<file path="config.mk">
export PLATFORM = asap7
export DESIGN_NAME = seg_scan_mux
export DESIGN_NICKNAME = d
export VERILOG_FILES = /design/src/rtl/disp_pkg.sv /design/src/rtl/seg_scan_mux.sv
export SDC_FILE = /design/constraint.sdc
export NUM_CORES = 1
export LEC_CHECK = 0
export BUFFER_PORTS_ARGS = -buffer_cell BUFx4_ASAP7_75t_R
export CORE_MARGIN = 1
export CORE_UTILIZATION = 35
export CORNER = TC
export CTS_CLUSTER_SIZE = 24
export DETAILED_ROUTE_END_ITERATION = 10
export GPL_TIMING_DRIVEN = 0
export PLACE_DENSITY = 0.62
export SYNTH_ARGS = -nofsm -noshare
export SYNTH_HDL_FRONTEND = slang
export SYNTH_SLANG_ARGS = --single-unit
</file>
<file path="constraint.sdc">
# times in ps, capacitances in fF
create_clock -name clock -period 460 [get_ports clock]
set_input_delay 92 -clock clock [delete_from_list [all_inputs] [get_ports clock]]
set_output_delay 92 -clock clock [all_outputs]
set_load 0.5 [all_outputs]
</file>
<file path="src/rtl/disp_pkg.sv">
// Shared display definitions: digit geometry, segment constants, scan
// states and the seg_in packing order used by the traffic-light display.
package disp_pkg;

    localparam int unsigned NUM_DIGITS = 8;
    localparam int unsigned SEG_W      = 7;

    // Segments are active-low: all ones blanks a digit, all zeros lights it.
    localparam logic [SEG_W-1:0] SEG_OFF    = 7'h7F;
    localparam logic [SEG_W-1:0] SEG_ALL_ON = 7'h00;

    typedef enum logic {
        BLANK,
        ON
    } scan_state_t;

    // Digit k occupies seg_in[7k+6:7k].
    localparam int unsigned DIG_D1_RED0   = 0;
    localparam int unsigned DIG_D1_RED1   = 1;
    localparam int unsigned DIG_D1_GREEN0 = 2;
    localparam int unsigned DIG_D1_GREEN1 = 3;
    localparam int unsigned DIG_D2_RED0   = 4;
    localparam int unsigned DIG_D2_RED1   = 5;
    localparam int unsigned DIG_D2_GREEN0 = 6;
    localparam int unsigned DIG_D2_GREEN1 = 7;

    // Digit-enable decode for a scan index.
    function automatic logic [NUM_DIGITS-1:0] onehot(input logic [2:0] idx);
        logic [NUM_DIGITS-1:0] r;
        r      = '0;
        r[idx] = 1'b1;
        return r;
    endfunction

endpackage

</file>
<file path="src/rtl/seg_scan_mux.sv">
// Seven-segment scan driver: walks eight digits on a shared segment bus
// with blanking dead time between digits, PWM brightness and lamp test.
module seg_scan_mux
    import disp_pkg::*;
#(
    parameter int unsigned BLANK_CYCLES = 2
) (
    input  logic                        clock,
    input  logic                        rst,
    input  logic                        tick,
    input  logic [NUM_DIGITS*SEG_W-1:0] seg_in,
    input  logic                        lamp_test,
    input  logic [2:0]                  brightness,
    output logic [SEG_W-1:0]            seg_out,
    output logic [NUM_DIGITS-1:0]       dig_en,
    output logic                        frame_start
);

    localparam int unsigned BCW = (BLANK_CYCLES > 0) ? $clog2(BLANK_CYCLES + 1) : 1;
    localparam logic [BCW-1:0] BLANK_LOAD = BCW'(BLANK_CYCLES);
    localparam logic [BCW-1:0] BCNT_ONE   = BCW'(1);

    scan_state_t            state, state_nx;
    logic [BCW-1:0]         bcnt, bcnt_nx;
    logic [2:0]             idx, idx_nx;
    logic [2:0]             pwm, pwm_nx;
    logic [SEG_W-1:0]       seg_nx;
    logic [NUM_DIGITS-1:0]  dig_nx;
    logic                   fs_nx;
    logic [SEG_W-1:0]       digit_pat;

    // Pattern of the currently selected digit.
    always_comb digit_pat = seg_in[int'(idx)*SEG_W +: SEG_W];

    // Next-state and next-output decode; outputs are registered below so
    // seg_out doubles as the per-slot capture of the digit pattern.
    always_comb begin
        state_nx = state;
        bcnt_nx  = bcnt;
        idx_nx   = idx;
        pwm_nx   = pwm;
        seg_nx   = seg_out;
        dig_nx   = dig_en;
        fs_nx    = 1'b0;
        if (tick) begin
            state_nx = BLANK;
            bcnt_nx  = BLANK_LOAD;
            idx_nx   = idx + 3'd1;
            pwm_nx   = '0;
            seg_nx   = SEG_OFF;
            dig_nx   = '0;
            fs_nx    = (idx == 3'd7);
        end else begin
            case (state)
                BLANK: begin
                    seg_nx = SEG_OFF;
                    dig_nx = '0;
                    if (bcnt == '0) begin
                        state_nx = ON;
                        pwm_nx   = '0;
                        seg_nx   = lamp_test ? SEG_ALL_ON : digit_pat;
                        dig_nx   = onehot(idx);
                    end else begin
                        bcnt_nx = bcnt - BCNT_ONE;
                    end
                end
                ON: begin
                    pwm_nx = pwm + 3'd1;
                    dig_nx = (pwm_nx <= brightness) ? onehot(idx) : '0;
                end
                default: state_nx = BLANK;
            endcase
        end
    end

    // State, counters and registered outputs.
    always_ff @(posedge clock) begin
        if (!rst) begin
            state       <= BLANK;
            bcnt        <= '0;
            idx         <= 3'd7;
            pwm         <= '0;
            seg_out     <= SEG_OFF;
            dig_en      <= '0;
            frame_start <= 1'b0;
        end else begin
            state       <= state_nx;
            bcnt        <= bcnt_nx;
            idx         <= idx_nx;
            pwm         <= pwm_nx;
            seg_out     <= seg_nx;
            dig_en      <= dig_nx;
            frame_start <= fs_nx;
        end
    end

endmodule
</file>
<file path="asap7_excerpts/config.mk">
# Some lines of asap7/config.mk
# The design's config.mk overrides what is set with ?=.
export DONT_USE_CELLS          = *x1p*_ASAP7* *xp*_ASAP7*
export DONT_USE_CELLS          += SDF* ICG*
export MIN_ROUTING_LAYER       ?= M2
export MIN_CLK_ROUTING_LAYER   ?= M4
export MAX_ROUTING_LAYER       ?= M7
</file>
<file path="asap7_excerpts/tech.lef">
# Some lines of asap7/lef/asap7_tech_1x_201209.lef
LAYER M2
  TYPE ROUTING ;
  DIRECTION HORIZONTAL ;
  WIDTH 0.018 ;
  PITCH 0.045 0.036 ;
END M2
LAYER M3
  TYPE ROUTING ;
  DIRECTION VERTICAL ;
  PITCH 0.036 ;
  WIDTH 0.018 ;
END M3
LAYER M4
  TYPE ROUTING ;
  DIRECTION HORIZONTAL ;
  PITCH 0.048 ;
  WIDTH 0.024 ;
END M4
LAYER M5
  TYPE ROUTING ;
  DIRECTION VERTICAL ;
  PITCH 0.048 ;
  WIDTH 0.024 ;
END M5
LAYER M6
  TYPE ROUTING ;
  DIRECTION HORIZONTAL ;
  PITCH 0.064 ;
  WIDTH 0.032 ;
END M6
LAYER M7
  TYPE ROUTING ;
  DIRECTION VERTICAL ;
  PITCH 0.064 ;
  WIDTH 0.032 ;
  TYPE ROUTING ;
  DIRECTION VERTICAL ;
END M7
# Some lines of asap7/lef/asap7sc7p5t_28_R_1x_220121a.lef
SITE asap7sc7p5t
  CLASS CORE ;
  SIZE 0.054 BY 0.270 ;
END asap7sc7p5t
</file>
<file path="asap7_excerpts/setRC.tcl">
# Some lines of asap7/setRC.tcl
# kohm/um and fF/um, for estimates until the routed wires are extracted.
set_layer_rc -layer M2 -resistance 4.62311E-02 -capacitance 1.84542E-01
set_layer_rc -layer M3 -resistance 3.63251E-02 -capacitance 1.53955E-01
set_layer_rc -layer M4 -resistance 2.03083E-02 -capacitance 1.89434E-01
set_layer_rc -layer M5 -resistance 1.93005E-02 -capacitance 1.71593E-01
set_layer_rc -layer M6 -resistance 1.18619E-02 -capacitance 1.76146E-01
set_layer_rc -layer M7 -resistance 1.25311E-02 -capacitance 1.47030E-01
set_wire_rc -signal -resistance 3.23151E-02 -capacitance 1.73323E-01
set_wire_rc -clock -resistance 5.13971E-02 -capacitance 1.44549E-01
</file>
<file path="asap7_excerpts/cells.lib">
/* Excerpt of the cell library that the flow read, with its values unchanged. It holds, for a
   selection of cell families, the type with the most total area after synthesis of run 1. It also
   covers part of the worst setup path after synthesis of run 1. Delay tables are given for some
   arcs of that path, cut to the rows and columns near its slews and loads. The other tables are
   samples, cut to their first index points. All files have the units and conditions of the first.
   Everything else is left out. */
/* asap7/lib/NLDM/asap7sc7p5t_AO_RVT_TT_nldm_211120.lib.gz */
library (asap7sc7p5t_AO_RVT_TT_nldm_211120) {
  delay_model : table_lookup;
  capacitive_load_unit (1,ff);
  leakage_power_unit : "1pW";
  time_unit : "1ps";
  voltage_unit : "1V";
  input_threshold_pct_fall : 50;
  input_threshold_pct_rise : 50;
  nom_temperature : 25;
  nom_voltage : 0.7;
  output_threshold_pct_fall : 50;
  output_threshold_pct_rise : 50;
  slew_lower_threshold_pct_fall : 10;
  slew_lower_threshold_pct_rise : 10;
  slew_upper_threshold_pct_fall : 90;
  slew_upper_threshold_pct_rise : 90;
  operating_conditions (PVT_0P7V_25C) {
    process : 1;
    temperature : 25;
    voltage : 0.7;
  }
  cell (AO211x2_ASAP7_75t_R) {
    area : 0.23328;
    leakage_power () {
      value : 187.765;
    }
    pin (Y) {
      direction : output;
      function : "(A1 * A2) + (B) + (C)";
    }
    pin (A1) {
      direction : input;
      capacitance : 0.904652;
    }
    pin (A2) {
      direction : input;
      capacitance : 0.85239;
    }
    pin (B) {
      direction : input;
      capacitance : 0.820134;
    }
    pin (C) {
      direction : input;
      capacitance : 0.859869;
    }
  }
}
/* asap7/lib/NLDM/asap7sc7p5t_INVBUF_RVT_TT_nldm_220122.lib.gz */
library (asap7sc7p5t_INVBUF_RVT_TT_nldm_211120) {
  lu_table_template (delay_template_7x7_x1) {
    variable_1 : input_net_transition;
    variable_2 : total_output_net_capacitance;
  }
  cell (BUFx3_ASAP7_75t_R) {
    area : 0.08748;
    pin (Y) {
      direction : output;
      function : "A";
      timing () {
        related_pin : "A";
        timing_sense : positive_unate;
        timing_type : combinational;
        cell_rise (delay_template_7x7_x1) {
          index_1 ("10, 20");
          index_2 ("2.88, 5.76");
          values ( \
            "19.5031, 23.7218", \
            "22.7706, 26.961" \
          );
        }
      }
    }
    pin (A) {
      direction : input;
      capacitance : 0.62959;
    }
  }
}
/* asap7/lib/NLDM/asap7sc7p5t_OA_RVT_TT_nldm_211120.lib.gz */
library (asap7sc7p5t_OA_RVT_TT_nldm_211120) {
  cell (OA211x2_ASAP7_75t_R) {
    area : 0.11664;
    leakage_power () {
      value : 158.446;
    }
    pin (Y) {
      direction : output;
      function : "(A1 * B * C) + (A2 * B * C)";
    }
    pin (A1) {
      direction : input;
      capacitance : 0.488092;
    }
    pin (A2) {
      direction : input;
      capacitance : 0.516908;
    }
    pin (B) {
      direction : input;
      capacitance : 0.393812;
    }
    pin (C) {
      direction : input;
      capacitance : 0.404454;
    }
  }
}
/* asap7/lib/NLDM/asap7sc7p5t_SEQ_RVT_TT_nldm_220123.lib */
library (asap7sc7p5t_SEQ_RVT_TT_nldm_220123) {
  power_lut_template (passive_power_template_7x1) {
    variable_1 : input_transition_time;
  }
  cell (DFFHQNx1_ASAP7_75t_R) {
    area : 0.2916;
    leakage_power () {
      value : 229.737;
    }
    pin (QN) {
      direction : output;
      function : "IQN";
    }
    pin (CLK) {
      direction : input;
      capacitance : 0.474736;
      internal_power () {
        when : "(!D * !QN)";
        fall_power (passive_power_template_7x1) {
          index_1 ("5, 10");
          values ( \
            "0.573837, 0.570405" \
          );
        }
      }
    }
    pin (D) {
      direction : input;
      capacitance : 0.558822;
    }
    ff (IQN,IQNN) {
      clocked_on : "CLK";
      next_state : "!D";
    }
  }
}
/* asap7/lib/NLDM/asap7sc7p5t_SIMPLE_RVT_TT_nldm_211120.lib.gz */
library (asap7sc7p5t_SIMPLE_RVT_TT_nldm_211120) {
  lu_table_template (delay_template_7x7_x1) {
    variable_1 : input_net_transition;
    variable_2 : total_output_net_capacitance;
  }
  cell (AND4x1_ASAP7_75t_R) {
    area : 0.10206;
    pin (Y) {
      direction : output;
      function : "(A * B * C * D)";
      timing () {
        related_pin : "D";
        timing_sense : positive_unate;
        timing_type : combinational;
        cell_rise (delay_template_7x7_x1) {
          index_1 ("10, 20, 40");
          index_2 ("0.72, 1.44");
          values ( \
            "30.4969, 34.6569", \
            "32.0554, 36.2086", \
            "34.6562, 38.8643" \
          );
        }
      }
    }
    pin (A) {
      direction : input;
      capacitance : 0.59462;
    }
    pin (B) {
      direction : input;
      capacitance : 0.552521;
    }
    pin (C) {
      direction : input;
      capacitance : 0.549304;
    }
    pin (D) {
      direction : input;
      capacitance : 0.567779;
    }
  }
  cell (AND4x2_ASAP7_75t_R) {
    area : 0.11664;
    pin (Y) {
      direction : output;
      function : "(A * B * C * D)";
      timing () {
        related_pin : "C";
        timing_sense : positive_unate;
        timing_type : combinational;
        cell_rise (delay_template_7x7_x1) {
          index_1 ("10, 20");
          index_2 ("1.44, 2.88");
          values ( \
            "36.4583, 41.1861", \
            "38.2882, 43.0265" \
          );
        }
      }
    }
    pin (A) {
      direction : input;
      capacitance : 0.594102;
    }
    pin (B) {
      direction : input;
      capacitance : 0.551155;
    }
    pin (C) {
      direction : input;
      capacitance : 0.548683;
    }
    pin (D) {
      direction : input;
      capacitance : 0.565816;
    }
  }
  cell (NAND2x1_ASAP7_75t_R) {
    area : 0.08748;
    leakage_power () {
      value : 91.2355;
    }
    pin (Y) {
      direction : output;
      function : "(!A) + (!B)";
    }
    pin (A) {
      direction : input;
      capacitance : 0.990183;
    }
    pin (B) {
      direction : input;
      capacitance : 0.990331;
    }
  }
  cell (OR2x2_ASAP7_75t_R) {
    area : 0.08748;
    pin (Y) {
      direction : output;
      function : "(A) + (B)";
      timing () {
        related_pin : "B";
        timing_sense : positive_unate;
        timing_type : combinational;
        cell_rise (delay_template_7x7_x1) {
          index_1 ("5, 10");
          index_2 ("1.44, 2.88, 5.76");
          values ( \
            "17.883, 21.28, 27.3658", \
            "19.582, 23.0386, 29.118" \
          );
        }
      }
    }
    pin (A) {
      direction : input;
      capacitance : 0.506717;
    }
    pin (B) {
      direction : input;
      capacitance : 0.520764;
    }
  }
  cell (OR5x1_ASAP7_75t_R) {
    area : 0.11664;
    pin (Y) {
      direction : output;
      function : "(A) + (B) + (C) + (D) + (E)";
      timing () {
        related_pin : "D";
        timing_sense : positive_unate;
        timing_type : combinational;
        cell_rise (delay_template_7x7_x1) {
          index_1 ("5, 10, 20");
          index_2 ("0.72, 1.44");
          values ( \
            "18.7959, 22.1289", \
            "20.4572, 23.7878", \
            "24, 27.2971" \
          );
        }
      }
    }
    pin (A) {
      direction : input;
      capacitance : 0.516661;
    }
    pin (B) {
      direction : input;
      capacitance : 0.469667;
    }
    pin (C) {
      direction : input;
      capacitance : 0.468006;
    }
    pin (D) {
      direction : input;
      capacitance : 0.468636;
    }
    pin (E) {
      direction : input;
      capacitance : 0.505944;
    }
  }
}
</file>
---- Use of the excerpt's cells after synthesis of run 1 ----
cells by type
  cell                           count  area of all instances (µm²)
  DFFHQNx1                       25     7.290
  OA211x2                        15     1.750
  NAND2x1                        19     1.662
  AO211x2                        7      1.633
  OR2x2                          17     1.487
  AND4x2                         7      0.816
  BUFx3                          7      0.612
  OR5x1                          1      0.117
  AND4x1                         1      0.102
  types not in the excerpt (19)  105    9.667
  total                          204    25.136

---- Cell delays on the worst setup path before layout of run 1 ----
OpenSTA, ideal clock, no wires.
launch
  path kind ............................... input-to-reg
  arrival at the input port ............... 92.0 ps
arc by arc
  cell    timing arc  edge in and out  slew at the input (ps)  fanout  load (fF)  arc delay (ps)
  OR2x2   B to Y      rise to rise     0.0                     2       1.12       15.4
  AND4x1  D to Y      rise to rise     10.6                    1       0.46       29.1
  OR5x1   D to Y      rise to rise     13.1                    1       0.63       21.1
  BUFx3   A to Y      rise to rise     10.8                    8       4.44       22.0
  AND4x2  C to Y      rise to rise     17.3                    1       0.56       34.9
at the end point
  arrival time ............................ 214.6 ps
  required time ........................... 439.5 ps
  slack ................................... 224.9 ps

==> results of run 1 <==
registers in the layout, indices dropped and copies added, names as in the netlist:
register     flops
pwm              3
dig_en           8
idx              3
frame_start      1
seg_out          7
bcnt             2
state            1
worst max path at each step:
stage | start | end | slack, ps | cells past startpoint
6_report | idx[0] | seg_out[1] | 214 | 5
5_1_grt | idx[0] | seg_out[1] | 203 | 5
4_1_cts | seg_out[3] | seg_out[3] | 214 | 2
3_5_place_dp | tick | dig_en[4] | 182 | 5
3_3_place_gp | tick | dig_en[4] | 182 | 5
2_1_floorplan | brightness[2] | dig_en[3] | 225 | 5
routing by layer:
layer  vias up  routed length [microns]  track usage
M5           0                       45      0.03212
M2        1032                      236       0.1452
M1         863                        -            -
M7           -                        0            0
M4          45                       56      0.03049
M3         139                      240       0.1192
M6           0                        0            0
layout make-up:
cell class,count,area [sq um],share of cell area
Tap cell,62,1.808,0.05137
Inverter,32,1.443,0.04101
Timing Repair Buffer,78,7.961,0.2262
Clock buffer,4,0.2916,0.008285
Sequential cell,25,7.290,0.2071
Buffer,12,1.064,0.03024
Multi-Input combinational cell,135,15.34,0.4358
cells in the mapped netlist:
cell type / n / area [sq um]
NAND2x1: 19 / 1.662
MAJx2: 1 / 0.1312
OR3x1: 1 / 0.08748
DFFHQNx1: 25 / 7.290
AND2x2: 14 / 1.225
OAI21x1: 7 / 0.8165
OR5x1: 1 / 0.1166
AOI211x1: 7 / 1.225
AND3x1: 6 / 0.5249
BUFx2: 3 / 0.2187
AND4x1: 1 / 0.1021
AO21x1: 12 / 1.050
INVx2: 3 / 0.1750
BUFx4f: 2 / 0.2333
BUFx3: 7 / 0.6124
XOR2x2: 2 / 0.3208
AO211x2: 7 / 1.633
AND4x2: 7 / 0.8165
AOI21x1: 3 / 0.3499
OA21x2: 2 / 0.2041
AO221x1: 7 / 1.021
OR2x2: 17 / 1.487
NOR3x1: 1 / 0.1604
OA211x2: 15 / 1.750
NOR2x1: 2 / 0.1750
XNOR2x2: 2 / 0.3208
NAND3x1: 1 / 0.1604
INVx1: 29 / 1.268
critical path: cells and delay by family (launching register included):
family | cells | cell delay, ps
flops | 1 | 80
compound gates | 3 | 83
buf+inv | 2 | 69
cells by family after synthesis:
kind of cell | count (synthesis) | synth area share
AOI/OAI and AO/OA | 60 | 0.3202
xor gates and xnor gates | 4 | 0.02552
adders and majority gates | 1 | 0.005220
buffers and inverters | 44 | 0.09977
DFF | 25 | 0.2900
and+or+nand+nor | 70 | 0.2593
report_power, final:
| group | leakage, nW | internal (mW) | switching [mW] |
|---|---|---|---|
| clock network | 0.273 | 0.00892 | 0.0195 |
| registers | 5.51 | 0.0682 | 0.00229 |
| logic | 25.7 | 0.0396 | 0.0290 |
==> impl_metrics.tcl, run 1 <==
set metrics [dict create \
    htreeDepth 1 \
    dp_hpwl_microns 472.2 \
    hold_path.class "input port to flip-flop" \
    synth_cell_types 28 \
    routed_via_density 5.974 \
    pin_count 79 \
    min_to "idx[2]" \
    skew_ps 4.682 \
    num_rows 31 \
    timing.hold.ws_ps 54.36 \
    ant_nets 0 \
    finalCritPeriodShare 0.5341 \
    relSlewSlack 0.7616 \
    tightest_slew_ps 76.29 \
    fin_area_sq_um 35.20 \
    cts_buffers 3 \
    r2r_slack_ps 214 \
    numPortBuffers 78 \
    cts.hold.buffers_added 0 \
    drt-total-wl_microns 579 \
    critical_path_class "flip-flop to flip-flop" \
    die_w_microns 10.47 \
    cts.clk_slew.worst_paths_ps 41 \
    reg2reg_to "seg_out[1]" \
    post-cts-setup-buffers 0 \
    clockRootBuffer "BUFx2" \
    crit_arrival_ps 285 \
    drv_cap 0 \
    ys_seq_elements 25 \
    p_leak_nw 31.53 \
    syn_area_sq_um 25.14 \
    grt_pass1_wl_microns 928 \
    final_layout_size_suffix_gt1_frac 0.5734 \
    status "completed" \
    powerDensity_mw_per_mm2 4760 \
    fin_crit_ps 245.7 \
    grt.total_usage 0.06631 \
    place_inst 344 \
    die_y_microns 10.47 \
    drcViolationCount 0 \
    syn_avg_cell_area_sq_um 0.1232 \
    grt_max_degree 14 \
    routabilityCongestion 0.5534 \
    ys.warnings.count 1 \
    drv_slew 0 \
    final_common_cell "BUFx4" \
    crit_path_start_kind "flip-flop" \
    place_ws_ps 181.9 \
    r2r-start "idx[0]" \
    netlist_instances 204 \
    dieArea_sq_um 109.7 \
    grt-ovfl-total 0 \
    diodes 0 \
    finalWorstSetupSlack_ps 214.3 \
    total_power_uw 167.5 \
    fin_util 0.4992 \
    final_cells 348 \
    cts_tree "done" \
    max_stage_delay_ps 80 \
    ir_worst_vdd_uv 1211 \
    crit_slowest_cell "DFFHQNx1" \
    core-area_sq_um 70.51 \
    finalHoldViolations 0 \
    ys_seq_area_frac 0.2900 \
    clock_latency_ps 50 \
    setup_viol 0 \
    worst_hold_startpoint "rst" \
    ff2ff_path_depth 5 \
    cp.required_ps 499 \
    mostFrequentLayoutCells "BUFx4 (78), INVx1 (29), DFFHQNx1 (25)" \
    cts_sinks 25 \
    drt-initial-drc-count 57 \
    syn_nets 267 \
    initial_core_util 0.3565 \
    critPathMaxFanout 10 \
    post_drt_wl_per_cell_microns 1.664 \
    area_growth_pct 40.02 \
    setup-tns-final_ps 0 \
    grt_pass1_vias 2044 \
    nets 350 \
    cts_resized 0 \
    cts.path.max_buffers 2 \
    n_fill_cell 402 \
    first_pass_iters 4 \
    rsz0062_at_grt "false" \
    critPathCaptureType "flip-flop" \
    worstPathCellList "BUFx4f, BUFx2, OA211x2, AOI211x1, AO221x1" \
    placed_cell_area_sq_um 34.90 \
    clock.fmax_ghz 4.070 \
    via_count 2079 \
    holdPathStages 2 \
]
(Power assumes the default switching activity.)
==> inputs of run 2 (changes only) <==
Clock period 460 ps to 236 ps, I/O delays scaled along.
==> run 2 against run 1 <==
First-iteration DRC count is 21% lower. Sequential cell count is the same. Sequential share of layout area fell by 0.17 points. Global-route usage increased by 0.071 points. Largest power group unchanged. Final area grew 1.4%. Critical path depth unchanged. Combinational power increased by 100%. Clock skew decreased by 0.17 ps. Sequential power grew 96%. Critical endpoint is now seg_out[4]. Clock power increased by 95%.
==> impl_metrics.tcl, run 2 (synthesis gave the netlist of run 1 again) <==
set metrics [dict create \
    status "completed" \
    ant_nets 0 \
    critPathMaxFanout 6 \
    cts.hold.buffers_added 0 \
    timing.hold.ws_ps 9.357 \
    cts.path.max_buffers 2 \
    cts.clk_slew.worst_paths_ps 41 \
    drt-total-wl_microns 579 \
    crit_slowest_cell "DFFHQNx2" \
    first_pass_iters 4 \
    cp.required_ps 289 \
    initial_core_util 0.3565 \
    final_common_cell "BUFx4" \
    routabilityCongestion 0.5534 \
    grt_pass1_wl_microns 939 \
    drv_cap 0 \
    fin_crit_ps 228.4 \
    final_cells 351 \
    place_inst 344 \
    drcViolationCount 0 \
    finalHoldViolations 0 \
    clkPwrFrac 0.167 \
    diodes 0 \
    final_layout_size_suffix_gt1_frac 0.5882 \
    grt_max_degree 14 \
    finalCritPeriodShare 0.9676 \
    numPortBuffers 78 \
    drv_slew 0 \
    crit_arrival_ps 281 \
    dp_hpwl_microns 472.2 \
    skew_ps 4.508 \
    powerDensity_mw_per_mm2 9271 \
    largestRegisters "dig_en x8, seg_out x7" \
    via_count 2083 \
    cts_tree "done" \
    n_fill_cell 407 \
    clockRootBuffer "BUFx2" \
    switchingPower_uw 99.65 \
    max_stage_delay_ps 84 \
    clock.fmax_ghz 4.379 \
    top_register "dig_en" \
    grt-ovfl-total 0 \
    grt.total_usage 0.06702 \
    die_w_microns 10.47 \
    p_leak_nw 32.49 \
    nets 353 \
    grt_pass1_vias 2083 \
    rsz0062_at_grt "false" \
    largest_register_ffs 8 \
    cts_buffers 3 \
    dieArea_sq_um 109.7 \
    critical_path_class "flip-flop to flip-flop" \
    num_rows 31 \
    setup_viol 0 \
    finalWorstSetupSlack_ps 7.648 \
    hold_path.class "input port to flip-flop" \
    core-area_sq_um 70.51 \
    tightest_slew_ps 75.59 \
    ir_worst_vdd_uv 2368 \
    switching_share 0.3010 \
    routed_via_density 5.934 \
    die_y_microns 10.47 \
    timing.critical_path.buf_inv 1 \
    pwr-share-comb 0.416 \
    cts_sinks 25 \
    mostFrequentLayoutCells "BUFx4 (78), INVx1 (29), DFFHQNx1 (22)" \
    place_ws_ps -6.976 \
    worstPathCellList "BUFx2, OR2x2, OA211x2, AO211x2, AO221x1" \
    htreeDepth 1 \
    crit_path_start_kind "flip-flop" \
    critPathCaptureType "flip-flop" \
    pin_count 79 \
    clock_latency_ps 50 \
    p_int_uw 231.3 \
    post_drt_wl_per_cell_microns 1.650 \
    area_growth_pct 42.05 \
    drt-initial-drc-count 45 \
    relSlewSlack 0.7638 \
    critPathTopFamily "compound AO/OA/AOI/OAI gates" \
    pwr-share-seq 0.416 \
]
run 2: cell types whose count changed in the layout (fill, tap and decap cells not counted):
cell / change
DFFHQNx1: -3
DFFHQNx2: +3
BUFx4f: +1
BUFx3: -1
BUFx6f: +3
run 2: per-stage QoR:
step,utilization,setup TNS (ps),total power [mW],cell area [sq um]
finish,0.5064,0,0.3310,35.71
floorplan,-,0,0.2312,25.14
detailed placement,0.4950,-34.50,0.2777,34.90
global route,0.5064,0,0.3423,35.71
CTS,0.5035,0,0.3311,35.50
global placement,0.4950,-28.30,0.2773,34.90
run 2: timing repair:
action,CTS,global route
setup buffers,2,0
endpoints found under the setup margin,7,12
hold endpoints to repair,0,0
gates cloned,1,0
gates resized for setup,3,8
run 2: power by group through the flow:
stage	Combinational [mW]	Clock (mW)	Sequential [mW]
after floorplan	0.0885	0	0.143
after global placement	0.134	0	0.143
after detailed placement	0.134	0	0.143
after CTS	0.137	0.0560	0.138
after global routing	0.145	0.0593	0.138
final	0.138	0.0554	0.138
run 2: layout make-up:
| type | count | area (sq um) | area share |
|---|---|---|---|
| Multi-Input combinational cell | 135 | 15.34 | 0.4296 |
| Timing Repair Buffer | 81 | 8.209 | 0.2299 |
| Sequential cell | 25 | 7.334 | 0.2054 |
| Tap cell | 62 | 1.808 | 0.05063 |
| Inverter | 32 | 1.443 | 0.04042 |
| Buffer | 12 | 1.283 | 0.03593 |
| Clock buffer | 4 | 0.2916 | 0.008167 |
run 2: layer usage:
layer | part of all wire | global-route usage | up-vias | wire length, microns
M7 | 0 | 0 | - | 0
M6 | 0 | 0 | 0 | 0
M5 | 0.079 | 0.03212 | 0 | 46
M4 | 0.10 | 0.03049 | 45 | 60
M3 | 0.42 | 0.1217 | 143 | 241
M2 | 0.40 | 0.1458 | 1026 | 230
M1 | - | - | 869 | -
run 2: final timing paths:
path | start | endpoint | slack, ps | cells after the start
worst min register to register | bcnt[1] | bcnt[1] | 66 | 2
worst min-delay path | rst | idx[2] | 9 | 2
worst max register to register | idx[0] | seg_out[4] | 8 | 5
worst max-delay path | idx[0] | seg_out[4] | 8 | 5
==> inputs of run 3 (changes only) <==
Settings changed: PLACE_DENSITY 0.62 to 0.61, REMOVE_ABC_BUFFERS from default to 1.
==> run 3 against run 2 <==
The flow now finishes with violations (negative setup slack). Combinational power shrank 7%. Utilization is 0.91 points lower. Count of clock-buffer cells in the layout unchanged. Power shrank 2.0%. Critical path type unchanged. Highest routed layer unchanged.
==> impl_metrics.tcl, run 3 (synthesis gave the netlist of run 1 again) <==
set metrics [dict create \
    largestRegisters "dig_en x8, seg_out x7" \
    multiInputGateArea_sq_um 15.35 \
    drcViolationCount 0 \
    ff_latch_area_sq_um 7.392 \
    dieArea_sq_um 109.7 \
    violations "negative setup slack" \
    critPathCaptureType "flip-flop" \
    clockRootBuffer "BUFx2" \
    drv_cap 0 \
    rsz0062_at_grt "true" \
    placed_cell_area_sq_um 33.84 \
    setup-tns-final_ps -3.188 \
    grt_pass1_vias 2074 \
    status "finished with violations" \
    skew_ps 5.077 \
    holdPathStages 2 \
    htreeDepth 1 \
    fin_crit_ps 237.8 \
    hold_path.class "input port to flip-flop" \
    cts_buffers 3 \
    grt_max_degree 25 \
    ir_worst_vdd_uv 2103 \
    die_w_microns 10.47 \
    p_leak_nw 31.82 \
    cts.hold.buffers_added 0 \
    finalHoldViolations 0 \
    routabilityCongestion 0.5577 \
    final_layout_size_suffix_gt1_frac 0.5943 \
    grt.total_usage 0.06658 \
    n_fill_cell 415 \
    cts_tree "done" \
    cts.clk_slew.worst_paths_ps 43 \
    reg2reg_to "seg_out[1]" \
    finalWorstSetupSlack_ps -1.818 \
    r2r-start "idx[0]" \
    initial_core_util 0.3565 \
    area_growth_pct 39.50 \
    dp_hpwl_microns 445.2 \
    crit_arrival_ps 288 \
    critPathMaxFanout 9 \
    nets 345 \
    ff2ff_path_depth 5 \
    relSlewSlack 0.7608 \
    final_common_cell "BUFx4" \
    drv_slew 0 \
    min_to "idx[2]" \
    place_ws_ps -179.2 \
    die_y_microns 10.47 \
    finalCritPeriodShare 1.008 \
    core-area_sq_um 70.51 \
    cts_sinks 25 \
    num_rows 31 \
    drt-initial-drc-count 48 \
    diodes 0 \
    fin_util 0.4973 \
    r2r_slack_ps -2 \
    drt-total-wl_microns 576 \
    pin_count 79 \
    clock_latency_ps 50 \
    cp.required_ps 286 \
    cts.path.max_buffers 2 \
    tightest_slew_ps 76.55 \
    grt-ovfl-total 0 \
    numPortBuffers 78 \
    clock.fmax_ghz 4.205 \
    via_count 2031 \
    largest_register_ffs 8 \
    critical_path_class "flip-flop to flip-flop" \
    first_pass_iters 3 \
    ant_nets 0 \
    post_drt_wl_per_cell_microns 1.679 \
    fin_area_sq_um 35.06 \
    timing.hold.ws_ps 8.909 \
    powerDensity_mw_per_mm2 9253 \
    crit_path_start_kind "flip-flop" \
    routed_via_density 5.921 \
    grt_pass1_wl_microns 940 \
    setup_viol 3 \
    worst_hold_startpoint "rst" \
    mostFrequentLayoutCells "BUFx4 (78), INVx1 (28), NAND2x1 (19), DFFHQNx1 (19), OR2x2 (17)" \
    top_register "dig_en" \
]
==> run 3: changes by cell type in the layout (fill, tap and decap cells not counted), sizes merged <==
cell / change
BUF: -8
==> run 3: layout make-up <==
type	instances	share of cell area
multi-input cells	135	0.4378
repair buffers	85	0.2486
flip-flops and latches	25	0.2108
well taps	62	0.05156
inverters	32	0.04283
clock buffers	4	0.008316
==> run 3: how the worst max path moves through the flow <==
stage,from,end,slack (ps),cells after the start
CTS,idx[0],seg_out[0],0.9,4
global route,idx[0],seg_out[1],-7,5
floorplan,idx[0],seg_out[0],-113,4
finish,idx[0],seg_out[1],-2,5
detailed placement,idx[0],seg_out[0],-179,4
global placement,idx[0],seg_out[1],-178,4
==> run 3: per-layer routing <==
| layer | wire length (microns) | global-route usage | vias to the layer above | share of wire |
|---|---|---|---|---|
| M1 | - | - | 853 | - |
| M2 | 221 | 0.1387 | 1017 | 0.38 |
| M3 | 249 | 0.1211 | 118 | 0.43 |
| M4 | 59 | 0.03380 | 43 | 0.10 |
| M5 | 45 | 0.03480 | 0 | 0.078 |
| M6 | 0 | 0 | 0 | 0 |
| M7 | 0 | 0 | - | 0 |
==> run 3: through the flow <==
stage,total power [mW],cells
floorplan,0.2243,192
global placement,0.2704,332
detailed placement,0.2712,332
CTS,0.3255,341
global route,0.3359,343
finish,0.3244,343
==> run 3: critical path, cell delays in order (launching register included) <==
cell and delay (ps):
DFFHQNx3 92, BUFx6f 30, OR2x2 23, OA211x2 34, AO211x2 26, AO221x1 30
==> run 3: timing repair <==
action	in CTS	in global routing
setup buffers	5	2
setup endpoints to repair	19	13
gates resized for setup	10	2
cloned	0	0
==> run 3: where the power goes <==
| part | switching [mW] | total, mW | internal [mW] | leakage (nW) |
|---|---|---|---|---|
| Sequential | 0.00839 | 0.142 | 0.134 | 5.87 |
| Clock | 0.0370 | 0.0544 | 0.0174 | 0.273 |
| Combinational | 0.0524 | 0.128 | 0.0754 | 25.7 |
| Total | 0.0978 | 0.324 | 0.227 | 31.8 |
